File: config.mk
export PLATFORM = ihp-sg13g2
export DESIGN_NAME = forwarding_hazard_unit
export DESIGN_NICKNAME = d
export VERILOG_FILES = /design/src/rtl/pipe_pkg.sv /design/src/rtl/fwd_select.sv /design/src/rtl/forwarding_hazard_unit.sv
export SDC_FILE = /design/constraint.sdc
export NUM_CORES = 1
export LEC_CHECK = 0
export ABC_AREA = 1
export BUFFER_PORTS_ARGS = -buffer_cell sg13g2_buf_1
export CORE_AREA = 35 35 98 101
export DETAILED_ROUTE_END_ITERATION = 8
export DIE_AREA = 0 0 133 136
export PLACE_DENSITY = 0.85
export SKIP_LAST_GASP = 1
export SLEW_MARGIN = 40
export SYNTH_ARGS = -nofsm -noshare
export SYNTH_HDL_FRONTEND = slang
export SYNTH_HIERARCHICAL = 1
export SYNTH_SLANG_ARGS = --single-unit
File: constraint.sdc
create_clock -name clk -period 1.4 [get_ports clk]
set_clock_uncertainty 0.15 [all_clocks]
set_input_delay 0.14 -clock clk [delete_from_list [all_inputs] [get_ports clk]]
set_output_delay 0.14 -clock clk [all_outputs]
set_load 0.05 [all_outputs]
File: src/rtl/pipe_pkg.sv
// Shared pipeline definitions for the EX-stage operand-select logic.
// Holds the forward-mux encodings, the register-index width and the
// per-stage shadow record the hazard unit uses to track in-flight
// destination registers.
package pipe_pkg;

    localparam int REG_ADDR_W = 5;

    // Operand-mux select encodings driven to the EX stage
    localparam logic [1:0] FWD_RF  = 2'b00;
    localparam logic [1:0] FWD_WB  = 2'b01;
    localparam logic [1:0] FWD_MEM = 2'b10;

    // Destination-register shadow of one pipeline stage
    typedef struct packed {
        logic                  valid;
        logic [REG_ADDR_W-1:0] rd;
        logic                  reg_write;
        logic                  mem_read;
    } stage_t;

    // An empty stage: what a bubble or a flushed slot looks like
    function automatic stage_t bubble_stage();
        stage_t s;
        s = '0;
        return s;
    endfunction

endpackage

File: src/rtl/fwd_select.sv
// Per-operand forwarding priority select (purely combinational).
// Given one source register of the instruction in ID and the shadows of
// the instructions currently in EX and MEM, decides where that operand
// must come from once the instruction reaches EX next cycle.
//
// Ports:
//   i_src       source register index read by the ID instruction
//   i_use       the ID instruction actually reads i_src
//   i_ex        shadow of the instruction now in EX
//   i_mem       shadow of the instruction now in MEM
//   o_hit_ex    the EX-stage instruction produces i_src
//   o_fwd_next  select value to be registered for the operand mux
module fwd_select
    import pipe_pkg::*;
#(
    parameter logic [REG_ADDR_W-1:0] ZERO_REG = '0
) (
    input  logic [REG_ADDR_W-1:0] i_src,
    input  logic                  i_use,
    input  stage_t                i_ex,
    input  stage_t                i_mem,
    output logic                  o_hit_ex,
    output logic [1:0]            o_fwd_next
);

    logic w_src_live;
    logic w_hit_mem;
    logic w_unused_mem_read;

    // A zero-register source never needs a forward or a stall
    assign w_src_live = i_use & (i_src != ZERO_REG);

    assign o_hit_ex  = w_src_live & i_ex.valid  & i_ex.reg_write  & (i_ex.rd  == i_src);
    assign w_hit_mem = w_src_live & i_mem.valid & i_mem.reg_write & (i_mem.rd == i_src);

    // Whether the MEM producer was a load does not matter: by the time the
    // consumer is in EX it sits in WB and its data is on Write_data.
    assign w_unused_mem_read = i_mem.mem_read;

    // The newest producer wins. A load in EX cannot be forwarded from MEM;
    // that case is a load-use stall and is cleared by the top level.
    always_comb begin
        o_fwd_next = FWD_RF;
        if (o_hit_ex && !i_ex.mem_read) begin
            o_fwd_next = FWD_MEM;
        end else if (w_hit_mem) begin
            o_fwd_next = FWD_WB;
        end
    end

endmodule

File: src/rtl/forwarding_hazard_unit.sv
// Forwarding and load-use hazard unit for the 5-stage pipeline.
// Shadows rd/reg_write/mem_read for EX, MEM and WB, registers the
// ForwardA/ForwardB operand selects so they line up with the instruction
// occupying EX, and raises a one-cycle load-use stall with an ID/EX bubble.
//
// Optional build macro: HAZ_PERF_CNT_EN adds stall_cnt and fwd_cnt
// performance counters; without it those ports and counters do not exist.
//
// Ports:
//   clk, rst_n        rising-edge clock, asynchronous active-low reset
//   id_valid          ID holds a real instruction
//   id_rs1, id_rs2    source indices, with id_use_rs1/id_use_rs2 read flags
//   id_rd             destination index, id_reg_write/id_mem_read flags
//   flush             taken branch/jump in EX kills the ID instruction
//   stall             hold PC and IF/ID
//   ex_bubble         ID/EX loads a NOP on this edge
//   ForwardA/B        registered operand selects for the EX instruction
//   stall_cnt/fwd_cnt (HAZ_PERF_CNT_EN only) wrapping event counters
module forwarding_hazard_unit #(
    parameter int                                REG_ADDR_W = 5,
    parameter logic [pipe_pkg::REG_ADDR_W-1:0]   ZERO_REG   = '0
) (
    input  logic                  clk,
    input  logic                  rst_n,
    input  logic                  id_valid,
    input  logic [REG_ADDR_W-1:0] id_rs1,
    input  logic [REG_ADDR_W-1:0] id_rs2,
    input  logic                  id_use_rs1,
    input  logic                  id_use_rs2,
    input  logic [REG_ADDR_W-1:0] id_rd,
    input  logic                  id_reg_write,
    input  logic                  id_mem_read,
    input  logic                  flush,
    output logic                  stall,
    output logic                  ex_bubble,
    output logic [1:0]            ForwardA,
    output logic [1:0]            ForwardB
`ifdef HAZ_PERF_CNT_EN
    ,
    output logic [31:0]           stall_cnt,
    output logic [31:0]           fwd_cnt
`endif
);

    import pipe_pkg::*;

    stage_t     r_ex;
    stage_t     r_mem;
    stage_t     r_wb;
    stage_t     w_id_stage;
    logic       w_hit_ex_a;
    logic       w_hit_ex_b;
    logic [1:0] w_next_a;
    logic [1:0] w_next_b;
    logic [1:0] w_load_a;
    logic [1:0] w_load_b;
    logic       w_load_use;
    logic       w_issue;
    logic       w_unused_wb;

    fwd_select #(.ZERO_REG(ZERO_REG)) u_fwd_a (
        .i_src      (id_rs1),
        .i_use      (id_use_rs1),
        .i_ex       (r_ex),
        .i_mem      (r_mem),
        .o_hit_ex   (w_hit_ex_a),
        .o_fwd_next (w_next_a)
    );

    fwd_select #(.ZERO_REG(ZERO_REG)) u_fwd_b (
        .i_src      (id_rs2),
        .i_use      (id_use_rs2),
        .i_ex       (r_ex),
        .i_mem      (r_mem),
        .o_hit_ex   (w_hit_ex_b),
        .o_fwd_next (w_next_b)
    );

    // A load in EX feeding the ID instruction cannot be forwarded in time.
    // A flush discards the consumer, so it overrides the stall.
    assign w_load_use = id_valid & r_ex.mem_read & (w_hit_ex_a | w_hit_ex_b);
    assign stall      = w_load_use & ~flush;
    assign ex_bubble  = stall | flush;
    assign w_issue    = id_valid & ~stall & ~flush;

    assign w_id_stage = '{valid:     1'b1,
                          rd:        id_rd,
                          reg_write: id_reg_write,
                          mem_read:  id_mem_read};

    // The WB shadow is kept for observability only: a consumer in ID whose
    // producer is in WB is served by register-file write-through.
    assign w_unused_wb = ^r_wb;

    // A bubble slot must never carry a forwarding select
    assign w_load_a = ex_bubble ? FWD_RF : w_next_a;
    assign w_load_b = ex_bubble ? FWD_RF : w_next_b;

    // Shadow pipeline advances every edge; ID/EX takes a bubble when the
    // ID instruction is absent, stalled or flushed.
    always_ff @(posedge clk or negedge rst_n) begin
        if (!rst_n) begin
            r_ex  <= bubble_stage();
            r_mem <= bubble_stage();
            r_wb  <= bubble_stage();
        end else begin
            r_wb  <= r_mem;
            r_mem <= r_ex;
            r_ex  <= w_issue ? w_id_stage : bubble_stage();
        end
    end

    // Operand selects are computed in ID and registered so they are valid
    // while the same instruction occupies EX.
    always_ff @(posedge clk or negedge rst_n) begin
        if (!rst_n) begin
            ForwardA <= FWD_RF;
            ForwardB <= FWD_RF;
        end else begin
            ForwardA <= w_load_a;
            ForwardB <= w_load_b;
        end
    end

`ifdef HAZ_PERF_CNT_EN
    // Event counters wrap naturally at 2^32
    always_ff @(posedge clk or negedge rst_n) begin
        if (!rst_n) begin
            stall_cnt <= '0;
            fwd_cnt   <= '0;
        end else begin
            if (stall) begin
                stall_cnt <= stall_cnt + 32'd1;
            end
            if ((w_load_a != FWD_RF) || (w_load_b != FWD_RF)) begin
                fwd_cnt <= fwd_cnt + 32'd1;
            end
        end
    end
`endif

endmodule

==> results by group, run 1 <==
Timing
  • FMAX: around 740 MHz
  • Final TNS setup: 0 ns
  • Final worst-path cycle share: between 90 and 100%
  • Final setup violation count: 0
  • Slew @ Worst Pin: between 0.2 and 0.25 ns
  • Final-report max-slew violation count: 0
  • Max-fanout violation count: 0
  • Worst Hold Slack: 0.0436 ns
  • Slew headroom: 90.8%
  • Fin. Hold Viols: 0
  • Setup repair after global routing missed its margin: true
  • Min Tclk post-route: around 1.4 ns
  • Final setup margin: roughly 0.05 ns

Power
  • Worst VDD drop: roughly 0.0068 V
  • LEAKAGE: 106 nW
  • PD cells: around 450 mW/mm2
  • Overall power: 1.05 mW

Setup path
  • CP Class: flop to output pin
  • Stages on worst setup path: 9
  • Worst setup EP type: output pin
  • Reg-to-Reg Start: r_ex[6]
  • Buf+Inv Stages, Crit Path: 1
  • R2r endpoint: ForwardA[0]
  • Reg2reg path depth: 10
  • Slowest cell on the critical path: dfrbpq_2
  • Delay-heaviest family, CP: simple AND/OR/NAND/NOR gates
  • Most used cell, CP: nand2_2
  • Startpoint types: flop
  • Worst endpoint required time: 1.11 ns
  • Max Fanout on Critical Path: 4
  • Crit path from: r_ex[6]
  • Critical Path AT: between 1 and 1.5 ns
  • Worst Setup EP: ex_bubble
  • R2R setup slack: 0.21 ns
  • Cell-by-cell trace of the critical path: xor2_1, a21oi_2, nand2_2, nor2_2, nor2_2, nor2b_2, nand2_2, nand2_2, buf_8
  • Slowest stage delay, CP: 0.21 ns

Finish
  • Area of the multi-input gates: 882 um2
  • Area Overhead vs Synth: 26.2%
  • Layout Cell Area excl Fill: between 0.002 and 0.0025 mm2
  • FF/Latch Area: 942 um2
  • # nets final: about 190
  • Share of cells above drive strength 1: approximately a quarter
  • Filler instances: 197
  • Most frequent cells in the layout: buf_1, dfrbpq_1, nand2_2, inv_1
  • N_diodes: 0
  • Final Core Density: 61.4%
  • Fin cells: 162
  • Most common cell after layout, fill and taps aside: buf_1

Detailed routing
  • Via count: 864
  • Vias/cell: 5.33
  • Final WL: 4050 um
  • Drt pass-1 iters: 4
  • DR WL Metal4: 279 um
  • Antenna-violating nets left: 0
  • Wire length on Metal2: 2240 um
  • Iter 0 DRT Violations: 46
  • Drt drc: 0
  • Routed length per placed instance: 25.0 um
  • Routed wl Metal3: 1530 um

Floorplanning
  • Core Area: 0.00380 mm2
  • Die area: between 0.015 and 0.02 mm2
  • Ports: 29
  • N_taps: 0
  • Width of the die: roughly 130 um
  • Initial Util: 48.6%
  • Die height: about 140 um
  • Rows: 16

Logic synthesis
  • Yosys warning count: 5
  • Avg Cell Area, Syn: about 16 um2
  • Synthesized area: approximately 0.0018 mm2
  • Synthesized Nets: 139
  • Gate Count Post-Synth: 116

Place
  • Placed cell area: about 0.0021 mm2
  • Routability congestion estimate: 0.481
  • Placed Cells: 146
  • Detailed Place HPWL: 3290 um
  • Input/output buffers: 28
  • Post-place setup slack: 0.108 ns

Worst hold path
  • Worst Hold Class: primary input to asynchronous set/reset pin

Global route
  • Congestion Overflow GR: 0
  • First-pass GRT wire length: 5980 um
  • Vias in the first global route: 871
  • Largest net degree at the start of global routing: 9
  • GRT Overall Usage: 3.13%
  • Initial antenna violation count: 0

Clock tree
  • Clock root buffer: buf_2
  • TritonCTS Buffers: 5
  • Clock-pin slew on the worst setup and hold paths: 0.06 ns
  • # clock sinks: 19
  • CTS Buffer Depth: 2
  • CTS HTree Levels: 2
  • CTS tree: built
  • Clk Latency, worst-skew pair: 0.19 ns

Flow run
  • Maxcap violations: 0

Run status
  • Status: finished clean
==> worst min-delay path by stage <==
stage	endpoint	slack [ns]	cells past startpoint
floorplan	r_mem[3]	0.07	0
global placement	r_mem[7]	0.07	0
detailed placement	r_mem[7]	0.08	0
CTS	r_mem[7]	0.04	1
global route	r_mem[1]	0.03	1
finish	r_mem[7]	0.04	1
==> area by class of cell <==
class | instances | share of cell area [%]
Sequential cell | 19 | 40.4
Multi-Input combinational cell | 85 | 37.8
Timing Repair Buffer | 40 | 16.6
Inverter | 12 | 3.03
Clock buffer | 5 | 1.94
Clock inverter | 1 | 0.233
==> report_power, final <==
| group | internal (mW) | switching (mW) |
|---|---|---|
| combinational | 0.0567 | 0.0539 |
| sequential | 0.751 | 0.00996 |
| clock | 0.0730 | 0.109 |
==> what timing repair did <==
item,in CTS,in global routing
pin swaps,0,7
resized for setup,4,13
setup endpoints to repair,2,2
endpoints found under the hold margin,7,0
setup buffers,2,1
hold buffers,7,0
==> routing by layer <==
metal	GRT usage (%)	share of wire, %	vias to the layer above
Metal5	0	0	-
Metal4	0	6.9	0
Metal3	4.24	38	46
Metal2	8.85	55	357
Metal1	-	-	461
==> sequential cells by signal (all words and copies together), names as in the netlist <==
| name | cells |
|---|---|
| ForwardA | 2 |
| r_mem | 7 |
| r_ex | 8 |
| ForwardB | 2 |
Power figures use the tool's default switching activity.
==> run 2: changes to the inputs <==
--- a/config.mk
+++ b/config.mk
@@ -10,7 +10,7 @@
 export CORE_AREA = 35 35 98 101
 export DETAILED_ROUTE_END_ITERATION = 8
 export DIE_AREA = 0 0 133 136
-export PLACE_DENSITY = 0.85
+export PLACE_DENSITY = 0.75
 export SKIP_LAST_GASP = 1
 export SLEW_MARGIN = 40
 export SYNTH_ARGS = -nofsm -noshare
==> results by group, run 2 (synthesized netlist as in run 1, its figures left out) <==
Power
  • Worst VDD drop: 0.00193 V (-71%)
  • LEAKAGE: 101 nW (-4.3%)
  • PD cells: 451 mW/mm2 (about the same)

Finish
  • Share of cells above drive strength 1: 25.5% (-1.1 points)
  • Max reg flops: 8 (unchanged)
  • N_diodes: 0 (unchanged)
  • Area Overhead vs Synth: 27.4%
  • Largest regs: r_ex: 8 flops, r_mem: 7 flops
  • Most flop-heavy register: r_ex
  • Most frequent cells in the layout: buf_1, dfrbpq_1, nand2_2, inv_1
  • # nets final: 189 (+1.6%)
  • Most common cell after layout, fill and taps aside: buf_1

Setup path
  • Worst endpoint required time: 1.11 ns (about the same)
  • Most used cell, CP: nand2_2
  • R2R setup slack: 0.16 ns (-0.05 ns)
  • CP Class: flop to output pin
  • Worst setup EP type: output pin
  • Slowest cell on the critical path: dfrbpq_2
  • Critical Path AT: 1.07 ns (about the same)
  • Startpoint types: flop
  • Slowest stage delay, CP: 0.21 ns (about the same)
  • Cell-by-cell trace of the critical path: nand2_2, inv_1, nand2_2, nor2_2, nand2_2, nor2_2, nor2_2, nor2b_2, nand2_2, nand2_2, buf_8
  • Max Fanout on Critical Path: 3 (-1)

Detailed routing
  • Routed wl Metal3: 1640 um (+6.6%)
  • Via count: 866 (+0.23%)
  • Drt pass-1 iters: 4 (unchanged)
  • Routed length per placed instance: 24.3 um (-2.9%)
  • Antenna-violating nets left: 0 (unchanged)
  • DR WL Metal4: 176 um (-37%)
  • Iter 0 DRT Violations: 23 (-50%)
  • Drt drc: 0 (unchanged)
  • Wire length on Metal2: 2190 um (-2.0%)
  • Vias/cell: 5.25 (-1.6%)
  • Final WL: 4010 um (-1.1%)

Timing
  • Slew headroom: 91.0% (+0.23 points)
  • Final setup margin: 0.0445 ns (-0.00507 ns)
  • Slew @ Worst Pin: 0.226 ns (-0.00578 ns)
  • Final TNS setup: 0 ns (unchanged)
  • Min Tclk post-route: 1.36 ns (+0.00507 ns)
  • Final setup violation count: 0 (unchanged)
  • Fin. Hold Viols: 0 (unchanged)
  • Final worst-path cycle share: 96.8% (+0.36 points)
  • Max-fanout violation count: 0 (unchanged)
  • Final-report max-slew violation count: 0 (unchanged)
  • Setup repair after global routing missed its margin: true
  • FMAX: 738 MHz (-0.37%)

Floorplanning
  • N_taps: 0 (unchanged)
  • Ports: 29 (unchanged)
  • Die area: 0.0181 mm2 (unchanged)
  • Die height: 136 um (unchanged)
  • Core Area: 0.00380 mm2 (unchanged)
  • Width of the die: 133 um (unchanged)
  • Initial Util: 48.6% (unchanged)
  • Rows: 16 (unchanged)

Clock tree
  • CTS Buffer Depth: 2 (unchanged)
  • Clock root buffer: buf_2
  • TritonCTS Buffers: 5 (unchanged)
  • Clk Latency, worst-skew pair: 0.20 ns (about the same)
  • Clock-pin slew on the worst setup and hold paths: 0.05 ns (about the same)
  • # clock sinks: 19 (unchanged)
  • CTS tree: built
  • CTS HTree Levels: 2 (unchanged)

Global route
  • Vias in the first global route: 856 (-1.7%)
  • First-pass GRT wire length: 5910 um (-1.1%)
  • Largest net degree at the start of global routing: 9 (unchanged)
  • Initial antenna violation count: 0 (unchanged)
  • Congestion Overflow GR: 0 (unchanged)
  • GRT Overall Usage: 3.12% (-0.011 points)

Run status
  • Status: finished clean

Place
  • Post-place setup slack: 0.117 ns (+0.00844 ns)
  • Input/output buffers: 28 (unchanged)
  • Detailed Place HPWL: 3220 um (-2.0%)
  • Routability congestion estimate: 0.479 (-0.35%)

Worst hold path
  • Worst Hold Class: primary input to flop

Flow run
  • Maxcap violations: 0 (unchanged)
-- run 2: timing repair --
| action | 4_1_cts | 5_1_grt |
|---|---|---|
| setup endpoints to repair | 2 | 2 |
| setup buffers | 2 | 4 |
| pin swaps | 0 | 7 |
| cloned | 0 | 0 |
| endpoints found under the hold margin | 7 | 0 |
| resized for setup | 6 | 10 |
| hold buffers | 7 | 0 |
-- run 2: through the flow --
step | hold slack (ns) | total power, mW | area [um2] | std cells | util (%)
floorplan | 0.0675 | 0.820 | 1850 | 116 | -
global placement | 0.0737 | 0.860 | 2100 | 146 | 55.2
detailed placement | 0.0760 | 0.863 | 2100 | 146 | 55.2
CTS | 0.0724 | 1.06 | 2290 | 161 | 60.3
global route | 0.0711 | 1.10 | 2360 | 165 | 61.9
finish | 0.0707 | 1.06 | 2360 | 165 | 61.9
-- run 2: path summary, 6_finish.rpt --
check / startpoint / endpoint / cells past startpoint
worst min-delay path: flush / r_ex[7] / 3
min in group asynchronous: rst_n / r_ex[5] / 1
worst max register to register: r_ex[1] / ForwardB[0] / 13
worst min register to register: r_ex[1] / r_mem[1] / 0
max in group asynchronous: rst_n / ForwardA[1] / 2
worst max-delay path: r_ex[1] / ex_bubble / 11
-- run 2: report_power, final --
| part | internal, mW | switching, mW | total, mW |
|---|---|---|---|
| logic | 0.0582 | 0.0543 | 0.113 |
| clock network | 0.0731 | 0.118 | 0.191 |
| registers | 0.750 | 0.00883 | 0.759 |
-- run 2: critical path: cells and delay by family, from the launching register on --
| family | cells | cell delay [ns] |
|---|---|---|
| buffers and inverters | 2 | 0.13 |
| flip-flops | 1 | 0.21 |
| AND/OR/NAND/NOR | 9 | 0.53 |
-- run 2: per-layer routing --
layer	vias up	global-route usage, %	part of all wire, %
Metal1	468	-	-
Metal2	377	8.11	55
Metal3	21	4.61	41
Metal4	0	0.203	4.4
Metal5	-	0	0
-- run 2: final cells by class --
type / instances / area (um2)
inverter: 12 / 68.9
fill: 215 / 1450
clock inverter: 1 / 5.44
clock buffer: 5 / 45.4
multi-input combinational: 85 / 885
timing repair buffer: 43 / 410
sequential: 19 / 940
==> run 3: changes to the inputs <==
--- a/config.mk
+++ b/config.mk
@@ -7,10 +7,10 @@
 export LEC_CHECK = 0
 export ABC_AREA = 1
 export BUFFER_PORTS_ARGS = -buffer_cell sg13g2_buf_1
-export CORE_AREA = 35 35 98 101
+export CORE_MARGIN = 35
+export CORE_UTILIZATION = 40
 export DETAILED_ROUTE_END_ITERATION = 8
-export DIE_AREA = 0 0 133 136
-export PLACE_DENSITY = 0.75
+export HOLD_SLACK_MARGIN = 0.06
 export SKIP_LAST_GASP = 1
 export SLEW_MARGIN = 40
 export SYNTH_ARGS = -nofsm -noshare
==> results by group, run 3 (synthesized netlist as in run 1, its figures left out) <==
Detailed routing
  • Antenna-violating nets left: 0 (unchanged)
  • Final WL: 4010 um (unchanged)
  • Routed length per placed instance: 24.3 um (unchanged)
  • Via count: 839 (-3.1%)
  • Vias/cell: 5.08 (-3.1%)
  • Drt drc: 0 (unchanged)
  • Drt pass-1 iters: 4 (unchanged)
  • Iter 0 DRT Violations: 19 (-17%)

Timing
  • Setup repair after global routing missed its margin: true
  • FMAX: 742 MHz (+0.58%)
  • Slew headroom: 90.7% (-0.31 points)
  • Worst Hold Slack: 0.0727 ns (+0.00198 ns)
  • Fin. Hold Viols: 0 (unchanged)
  • Final worst-path cycle share: 96.3% (-0.56 points)
  • Final setup violation count: 0 (unchanged)
  • Max-fanout violation count: 0 (unchanged)
  • Final-report max-slew violation count: 0 (unchanged)
  • Min Tclk post-route: 1.35 ns (-0.00781 ns)
  • Slew @ Worst Pin: 0.234 ns (+0.00787 ns)
  • Final TNS setup: 0 ns (unchanged)

Run status
  • Status: finished clean

Global route
  • Vias in the first global route: 857 (+0.12%)
  • Congestion Overflow GR: 0 (unchanged)
  • First-pass GRT wire length: 5930 um (+0.24%)
  • GRT Overall Usage: 2.90% (-0.22 points)
  • Initial antenna violation count: 0 (unchanged)
  • Largest net degree at the start of global routing: 9 (unchanged)

Floorplanning
  • Width of the die: 138 um (+3.7%)
  • Core Area: 0.00435 mm2 (+14%)
  • Initial Util: 42.5% (-6.1 points)
  • Die area: 0.0190 mm2 (+5.3%)
  • Rows: 17 (+1)
  • Ports: 29 (unchanged)
  • N_taps: 0 (unchanged)
  • Die height: 138 um (+1.5%)

Worst hold path
  • Worst Hold Class: primary input to flop

Finish
  • Most frequent cells in the layout: buf_1, dfrbpq_1, nand2_2, inv_1
  • N_diodes: 0 (unchanged)
  • Most flop-heavy register: r_ex
  • Max reg flops: 8 (unchanged)
  • # nets final: 189 (unchanged)
  • Filler instances: 253 (+18%)
  • Final Core Density: 54.4% (-7.6 points)
  • Most common cell after layout, fill and taps aside: buf_1
  • Share of cells above drive strength 1: 26.1% (+0.61 points)
  • Largest regs: r_ex: 8 flops, r_mem: 7 flops
  • Area Overhead vs Synth: 27.9%

Power
  • Overall power: 1.06 mW (-0.20%)
  • LEAKAGE: 136 nW (+34%)
  • PD cells: 448 mW/mm2 (-0.59%)
  • Worst VDD drop: 0.00287 V (+49%)

Place
  • Detailed Place HPWL: 3270 um (+1.4%)
  • Input/output buffers: 28 (unchanged)
  • Routability congestion estimate: 0.487 (+1.7%)

Clock tree
  • CTS HTree Levels: 2 (unchanged)
  • # clock sinks: 19 (unchanged)
  • Clk Latency, worst-skew pair: 0.19 ns (about the same)
  • Clock root buffer: buf_2
  • TritonCTS Buffers: 5 (unchanged)
  • CTS tree: built
  • CTS Buffer Depth: 2 (unchanged)
  • Clock-pin slew on the worst setup and hold paths: 0.06 ns (about the same)

Setup path
  • Max Fanout on Critical Path: 3 (unchanged)
  • Critical Path AT: 1.06 ns (about the same)
  • Worst setup EP type: output pin
  • Worst endpoint required time: 1.11 ns (about the same)
  • Startpoint types: flop
  • CP Class: flop to output pin
  • R2R setup slack: 0.21 ns (+0.05 ns)

Flow run
  • Maxcap violations: 0 (unchanged)
-- run 3: cell type report --
cell class	instances	area [um2]	share of cell area (%)
inverters	12	70.8	2.99
repair buffers	43	419	17.7
flip-flops and latches	19	942	39.8
multi-input cells	85	882	37.3
clock buffers	5	45.4	1.92
clock inverters	1	5.44	0.230
-- run 3: path summary, 6_finish.rpt --
check / start / end / cells after the start
min: flush / r_ex[7] / 3
min reg2reg: r_ex[6] / r_mem[6] / 0
max reg2reg: r_ex[5] / ForwardA[0] / 10
max in group asynchronous: rst_n / r_mem[5] / 3
max: r_ex[5] / ex_bubble / 9
min in group asynchronous: rst_n / ForwardA[0] / 2
-- run 3: worst max-delay path: stages (launching register included) --
cell and delay [ns]:
dfrbpq_2 0.21, xor2_1 0.11, nor2_2 0.08, nand2_2 0.07, nor2_2 0.06, nor2_2 0.04
nor2b_2 0.07, nand2_2 0.08, nand2_2 0.05, buf_8 0.09
-- run 3: metrics by stage --
step | instances | area (um2) | setup slack [ns]
2_1_floorplan | 116 | 1850 | 0.235
3_3_place_gp | 146 | 2100 | 0.153
3_5_place_dp | 146 | 2100 | 0.109
4_1_cts | 162 | 2310 | 0.00871
5_1_grt | 165 | 2360 | -0.0337
6_report | 165 | 2360 | 0.0523
-- run 3: per-layer routing --
layer,vias up,routed length (um),global-route usage [%]
Metal3,24,1690,4.65
Metal2,351,2220,7.23
Metal5,-,0,0
Metal4,0,96,0
Metal1,464,-,-
-- run 3: repair_timing --
item / in CTS / in global routing
hold endpoints to repair: 8 / 0
pin swaps: 0 / 8
setup buffers: 2 / 3
hold buffers: 8 / 0
resized for setup: 4 / 13
endpoints found under the setup margin: 2 / 2
-- run 3: where the power goes --
part	switching, mW	internal (mW)	total, mW
Clock	0.115	0.0731	0.188
Combinational	0.0529	0.0587	0.112
Sequential	0.00982	0.750	0.760
Total	0.178	0.882	1.06
